[src/rtl/stream_mux4_rr.sv]
// stream_mux4_rr: 4-to-1 round-robin valid/ready merge with packet lock and registered output
module stream_mux4_rr #(
   parameter int W        = 8,
   parameter bit PKT_MODE = 1'b1
) (
   input  logic           clk,
   input  logic           rst,
   input  logic [3:0]     in_valid,
   input  logic [4*W-1:0] in_data,
   input  logic [3:0]     in_last,
   output logic [3:0]     in_ready,
   output logic           out_valid,
   output logic [W-1:0]   out_data,
   output logic           out_last,
   output logic [1:0]     out_sel,
   input  logic           out_ready
);
   typedef enum logic {IDLE, LOCKED} state_t;
   state_t     state, state_n;
   logic [1:0] ptr, ptr_n, lock_ch, lock_ch_n, cand, g, idx;
   logic       found, load_en, xfer;
   // first valid channel at or after ptr; reverse scan so the nearest one wins
   always_comb begin
      cand  = ptr;
      found = 1'b0;
      idx   = 2'd0;
      for (int i = 3; i >= 0; i--) begin
         idx = ptr + 2'(i);
         if (in_valid[idx]) begin
            cand  = idx;
            found = 1'b1;
         end
      end
   end
   // grant, handshake and arbiter next-state
   always_comb begin
      load_en   = !out_valid || out_ready;
      g         = (state == LOCKED) ? lock_ch : cand;
      in_ready  = (!rst && load_en && (state == LOCKED || found)) ? (4'b0001 << g) : 4'b0000;
      xfer      = |(in_valid & in_ready);
      state_n   = state;
      ptr_n     = ptr;
      lock_ch_n = lock_ch;
      if (xfer) begin
         if (PKT_MODE && !in_last[g]) begin
            state_n   = LOCKED;
            lock_ch_n = g;
         end else begin
            state_n = IDLE;
            ptr_n   = g + 2'd1;
         end
      end
   end
   // arbiter state register
   always_ff @(posedge clk) begin
      if (rst) begin
         state   <= IDLE;
         ptr     <= 2'd0;
         lock_ch <= 2'd0;
      end else begin
         state   <= state_n;
         ptr     <= ptr_n;
         lock_ch <= lock_ch_n;
      end
   end
   // output register: load on transfer, drain when accepted with nothing new
   always_ff @(posedge clk) begin
      if (rst) begin
         out_valid <= 1'b0;
         out_data  <= '0;
         out_last  <= 1'b0;
         out_sel   <= 2'd0;
      end else if (xfer) begin
         out_valid <= 1'b1;
         out_data  <= in_data[g*W +: W];
         out_last  <= in_last[g];
         out_sel   <= g;
      end else if (out_ready) begin
         out_valid <= 1'b0;
      end
   end
endmodule

[config.mk]
export PLATFORM = asap7
export DESIGN_NAME = stream_mux4_rr
export DESIGN_NICKNAME = d
export VERILOG_FILES = /design/src/rtl/stream_mux4_rr.sv
export SDC_FILE = /design/constraint.sdc
export NUM_CORES = 1
export LEC_CHECK = 0
export ABC_AREA = 1
export BUFFER_PORTS_ARGS = -buffer_cell BUFx4_ASAP7_75t_R
export CAP_MARGIN = 15
export CORE_UTILIZATION = 45
export CORNER = TC
export CTS_BUF_LIST = BUFx2_ASAP7_75t_R
export DETAILED_ROUTE_END_ITERATION = 8
export PLACE_DENSITY = 0.8
export SLEW_MARGIN = 20
export SYNTH_ARGS = -nofsm -noshare
export SYNTH_HDL_FRONTEND = slang
export SYNTH_SLANG_ARGS = --single-unit
[constraint.sdc]
# times in ps, capacitances in fF
create_clock -name clk -period 635 [get_ports clk]
set_input_delay 95.25 -clock clk [delete_from_list [all_inputs] [get_ports clk]]
set_output_delay 95.25 -clock clk [all_outputs]
set_load 2 [all_outputs]
==> Word-level counts from Yosys, hierarchy flattened <==
Index checks and enable logic that the tools add are counted.
{ "totals": {"register_bits": 17, "in_bits": 43, "out_inout_bits": 16, "word_cells": 53} }
{ "classes": {"n_addsub": 4, "n_lt_le_gt_ge": 5, "n_shift": 2, "mux": 23, "bitwise_logic": 2, "n_reduce_logical": 10} }
{ "op_table": {"columns": ["cell", "n"], "rows": [
  ["32-bit by 6-bit indexed part select with 8-bit output", 1],
  ["2-bit by 3-bit less-than comparator with 1-bit output (second input constant)", 5],
  ["1-bit 2-to-1 mux", 12],
  ["1-bit binary-select mux with 2-bit select", 5],
  ["2-bit 2-to-1 mux", 5],
  ["2-bit by 1-bit adder with 2-bit output (second input constant)", 2],
  ["2-bit adder (second input constant)", 2],
  ["4-bit bitwise AND", 1],
  ["4-bit 2-to-1 mux", 1],
  ["2-bit AND reduction", 2],
  ["4-bit OR reduction", 1],
  ["1-bit by 2-bit left shift with 4-bit output (first input constant)", 1],
  ["1-bit logical AND", 2],
  ["1-bit logical NOT", 2],
  ["1-bit logical OR", 2],
  ["2-bit nonzero test", 1],
  ["1-bit inverter", 1]
]} }

==> Depth between registers and ports, before layout <==
{ "logic_depth": {"word_depth": 13, "mapped_depth": 16, "mapped_depth_nobuf": 14} }

==> Worst setup path before layout <==
OpenSTA, ideal clock, no wires.
{ "synth_path": {"path_kind": "input to register", "start": "in in_valid[2]", "end": "reg ptr[0]", "setup_time_ps": 20.5, "t_arrival_ps": 384.1, "required_time_ps": 614.5, "slack_ps": 230.4, "stages": 13, "path_buffers": 0, "path_cell_list": "INVx1 NOR2x1 OAI21x1 AND3x1 OAI21x1 AOI21x1 INVx4 AOI21x1 NAND3x1 NAND2x2 OAI21x1 AND2x2 NOR2x1"} }
{ "synth_between": {"elab_chain_len": 12, "elab_cells_between_ends": 27, "cone_classes": "1 x add/sub; 1 x shift; 20 x mux; 1 x bitwise; 4 x reduce/logical"} }
{ "synth_rtl": {"columns": ["element", "line", "text"], "rows": [
  ["from (decl)", "8", "input logic [3:0] in_valid,"],
  ["1-bit binary-select mux with 2-bit select", "29", "if (in_valid[idx]) begin"],
  ["1-bit 2-to-1 mux (not written as such)", "29", null],
  ["2-bit 2-to-1 mux / 1-bit 2-to-1 mux (equally long branches) (4 in series)", "29", null],
  ["2-bit 2-to-1 mux / 1-bit logical OR (equally long branches)", "38, 39", null],
  ["1-bit by 2-bit left shift with 4-bit output / 1-bit logical AND (equally long branches)", "39", "in_ready = (!rst && load_en && (state == LOCKED || found)) ? (4'b0001 << g) : 4'b0000;"],
  ["4-bit 2-to-1 mux", "39", null],
  ["4-bit bitwise AND", "40", "xfer = |(in_valid & in_ready);"],
  ["4-bit OR reduction", "40", null],
  ["2-bit AND reduction (no line)", null, null],
  ["to (signal assigned)", "62", "ptr <= ptr_n;"],
  ["to (decl)", "20", "logic [1:0] ptr, ptr_n, lock_ch, lock_ch_n, cand, g, idx;"]
]} }
Several ways; a longest one is shown, not always the timed one. The select of a mux whose other input is x is not followed.
A chain may end at the register's enable or synchronous reset.

==> Final worst setup path <==
{ "layout_path": {"start": "reg ptr[0]", "end": "out in_ready[2]"} }
{ "layout_between": {"elab_chain_len": 10, "elab_cells_between_ends": 24, "cone_classes": "3 x add/sub; 1 x shift; 18 x mux; 2 x reduce/logical"} }
{ "layout_rtl": {"columns": ["element", "line", "text"], "rows": [
  ["2-bit adder", "28", "idx = ptr + 2'(i);"],
  ["1-bit binary-select mux with 2-bit select", "29", null],
  ["1-bit 2-to-1 mux (not written as such)", "29", null],
  ["2-bit 2-to-1 mux / 1-bit 2-to-1 mux (equally long branches) (4 in series)", "29", null],
  ["2-bit 2-to-1 mux / 1-bit logical OR (equally long branches)", "38, 39", null],
  ["1-bit by 2-bit left shift with 4-bit output / 1-bit logical AND (equally long branches)", "39", null],
  ["4-bit 2-to-1 mux *", "39", null],
  ["to (decl)", "11", "output logic [3:0] in_ready,"]
]} }
Every way passes the cells marked *; elsewhere a longest branch is shown, timed or not. The select of a mux whose other input is x is not followed.

==> flow_metrics.py <==
metrics = {
    "die": {
        "start_util_pct": 46.3,
        "fp-row-count": 27,
        "die_area_um2": 89.2,
        "coreArea_um2": 53.9,
        "die_x_um": 9.45,
        "num_io_pins": 59,
        "fp.dieH_um": 9.45,
    },
    "run": {
        "drv_cap": 0,
    },
    "outcome": {
        "status": "completed",
    },
    "logic_synthesis": {
        "syn_inst": 217,
        "synth_warnings": 1,
        "synth_top_area_share_pct": 19.9,
        "synth_area_leader_cell": "DFFHQNx1",
        "syn_avg_cell_area_um2": 0.115,
        "synth_ff_type": "DFFHQNx1",
        "ys_seq_area_share_pct": 19.9,
        "async_flop_share_pct": 0,
        "synth_seq_cells": 17,
        "synth_cell_types": 27,
        "netlist_top_cells_area": "DFFHQNx1 (20%), AOI21x1 (15%), OAI21x1 (14%)",
        "synth_nets": 260,
        "syn-cell-area_um2": 25.0,
    },
    "placement": {
        "place_area_um2": 31.5,
        "portBuffers": 58,
        "dp_hpwl_um": 458,
        "dp_slack_ps": 155,
        "placedCellCount": 321,
        "routabilityCongestion": 0.560,
    },
    "cells_and_area": {
        "design_area_um2": 31.8,
        "antenna-diode-count": 0,
        "syn_to_final_growth_pct": 27.5,
        "fin_cells": 325,
        "drive_above_1_share_pct": 28.4,
        "nets": 315,
    },
    "timing": {
        "layout_setup_ws_ps": 121,
        "setup_viol": 0,
        "slew-limit-headroom_pct": 69.1,
        "tightest_slew_ps": 98.8,
        "max_freq_ghz": 1.95,
        "fin_crit_sh_pct": 81.0,
        "fin_worst_skew_ps": 4.17,
        "final_max_slew_viol_count": 0,
        "rsz0062_at_grt": "false",
        "period_minus_slack_ps": 514,
        "hold_violations": 0,
        "tns_ps": 0,
    },
    "worst_setup_path": {
        "worstPathArrival_ps": 419,
        "crit_type": "flop to output pin",
        "critPathCaptureType": "output pin",
        "r2r_end": "lock_ch[0]$_SDFFE_PP0P_",
        "crit_required_ps": 540,
        "crit_fanout": 9,
        "crit_end": "in_ready[2]",
        "reg2reg_depth": 13,
        "cp-start-kind": "flop",
        "r2r-start": "ptr[0]$_SDFFE_PP0P_",
        "cp-startpoint": "ptr[0]$_SDFFE_PP0P_",
        "ff2ff_setup_slack_ps": 148,
    },
    "drt": {
        "wire_per_inst_um": 1.65,
        "vias": 2045,
        "routed_wl_um": 536,
        "vias_per_cell": 6.29,
        "ant_nets": 0,
        "dr.pass1.iters": 3,
        "drc": 0,
        "drt-initial-drc-count": 41,
    },
    "pwr": {
        "ir_worst_vdd_mv": 2.40,
        "p_per_area_nw_per_um2": 11000,
        "p_seq_share_pct": 17.8,
        "p_leak_nw": 26.7,
        "clkPwrFrac_pct": 4.9,
        "p_sw_mw": 0.195,
        "p_comb_share_pct": 77.3,
        "intPower_mw": 0.154,
        "sw_frac_of_total_pct": 55.9,
    },
    "clocking": {
        "post-cts-setup-buffers": 0,
        "cts_max_level": 1,
        "cts_root_buf": "BUFx2",
        "clock-sinks": 17,
        "cts_tree": "built",
        "clk_latency_ps": 47,
        "numCtsBuffers": 3,
        "path_clk_slew_ps": 34,
        "hold_buffers": 0,
        "clockBufferDepth": 2,
        "ctsResizeCount": 0,
    },
    "global_route": {
        "overflow": 0,
        "grt_use_total_pct": 7.46,
        "first_global_vias": 2042,
        "grt_pass1_wl_um": 857,
        "grt_max_degree": 14,
    },
    "hold_path": {
        "hold_path_depth": 1,
        "worstHoldPathType": "flop to flop",
    },
}
[sequential cells by signal, indices dropped and copies added, names as in the netlist]
register	flops
lock_ch	2
out_data	8
out_last	1
out_sel	2
out_valid	1
ptr	2
state	1
[placed cells by master (no fill, tap or decap), drive strengths merged]
master	instances
AOI21	32
XOR2	1
AO21	2
AND2	4
NAND3	4
OR5	1
AO22	16
NOR3	6
AND3	1
NAND2	28
NOR2	23
XNOR2	1
DFFHQN	17
INV	39
OA21	1
BUF	62
OAI21	30
OA211	2
AOI211	1
[layer usage]
metal / routed length [µm] / part of all wire (%) / global-route usage (%) / up-vias
M7: 0 / 0 / 0 / -
M6: 0 / 0 / 0 / 2
M5: 51 / 9.5 / 3.67 / 2
M4: 37 / 6.9 / 1.62 / 52
M3: 251 / 47 / 14.9 / 123
M2: 195 / 36 / 16.0 / 1040
M1: - / - / - / 826
[how the worst min path moves through the flow]
stage / startpoint / to / slack (ps)
floorplan: out_last$_SDFFE_PP0P_ / out_last$_SDFFE_PP0P_ / 56
global placement: out_last$_SDFFE_PP0P_ / out_last$_SDFFE_PP0P_ / 59
detailed placement: out_last$_SDFFE_PP0P_ / out_last$_SDFFE_PP0P_ / 60
CTS: out_last$_SDFFE_PP0P_ / out_last$_SDFFE_PP0P_ / 59
global route: out_last$_SDFFE_PP0P_ / out_last$_SDFFE_PP0P_ / 62
finish: out_last$_SDFFE_PP0P_ / out_last$_SDFFE_PP0P_ / 59
[synth_stat cells, types with 2 or more instances]
| cell | n |
|---|---|
| NAND2x1 | 25 |
| OAI21x1 | 30 |
| AO22x1 | 16 |
| BUFx3 | 2 |
| AND2x2 | 3 |
| NOR3x1 | 6 |
| AO21x1 | 2 |
| OA211x2 | 2 |
| AOI21x1 | 32 |
| DFFHQNx1 | 17 |
| NOR2x1 | 22 |
| BUFx2 | 4 |
| NAND2x2 | 3 |
| INVx1 | 36 |
| NAND3x1 | 4 |
| BUFx6f | 2 |
[logic make-up (layout without fill, tap and decap cells)]
kind of cell | count (synthesis) | in the layout | synth area share, %
flip-flops | 17 | 17 | 19.9
AND/OR/NAND/NOR | 67 | 67 | 27.7
XOR/XNOR | 2 | 2 | 1.34
buffers and inverters | 47 | 101 | 11.0
AO/OA/AOI/OAI | 84 | 84 | 40.1
[stage by stage]
step | total power [mW] | util, % | hold slack, ps
after global placement | 0.332 | 58.4 | 58.7
after floorplan | 0.297 | - | 56.3
final | 0.349 | 59.0 | 59.3
after global routing | 0.363 | 59.0 | 61.9
after CTS | 0.350 | 59.0 | 59.3
after detailed placement | 0.333 | 58.4 | 59.9
[power by group through the flow]
| stage | Combinational (mW) | Clock [mW] | Sequential (mW) |
|---|---|---|---|
| floorplan | 0.240 | 0 | 0.0565 |
| CTS | 0.270 | 0.0174 | 0.0622 |
| global route | 0.282 | 0.0182 | 0.0628 |
| global placement | 0.268 | 0 | 0.0639 |
| finish | 0.270 | 0.0171 | 0.0622 |
| detailed placement | 0.269 | 0 | 0.0639 |
[final cells by class]
cell class	count	area, µm²
Multi-Input combinational cell	153	17.3
Inverter	38	1.72
Clock buffer	3	0.219
Clock inverter	1	0.0875
Sequential cell	17	4.96
Timing Repair Buffer	59	6.01
Fill cell	306	22.1
Tap cell	54	1.57
[worst max-delay path, cell delays in order, from the launching register on]
cell,delay [ps]
DFFHQNx1,92
BUFx3,45
NAND2x1,24
AOI21x1,18
INVx1,11
AND3x1,26
OAI21x1,12
AOI21x1,44
INVx4,27
OAI21x1,22
NOR2x1,16
BUFx4,32
No activity file was read; power rests on OpenSTA's default activity.
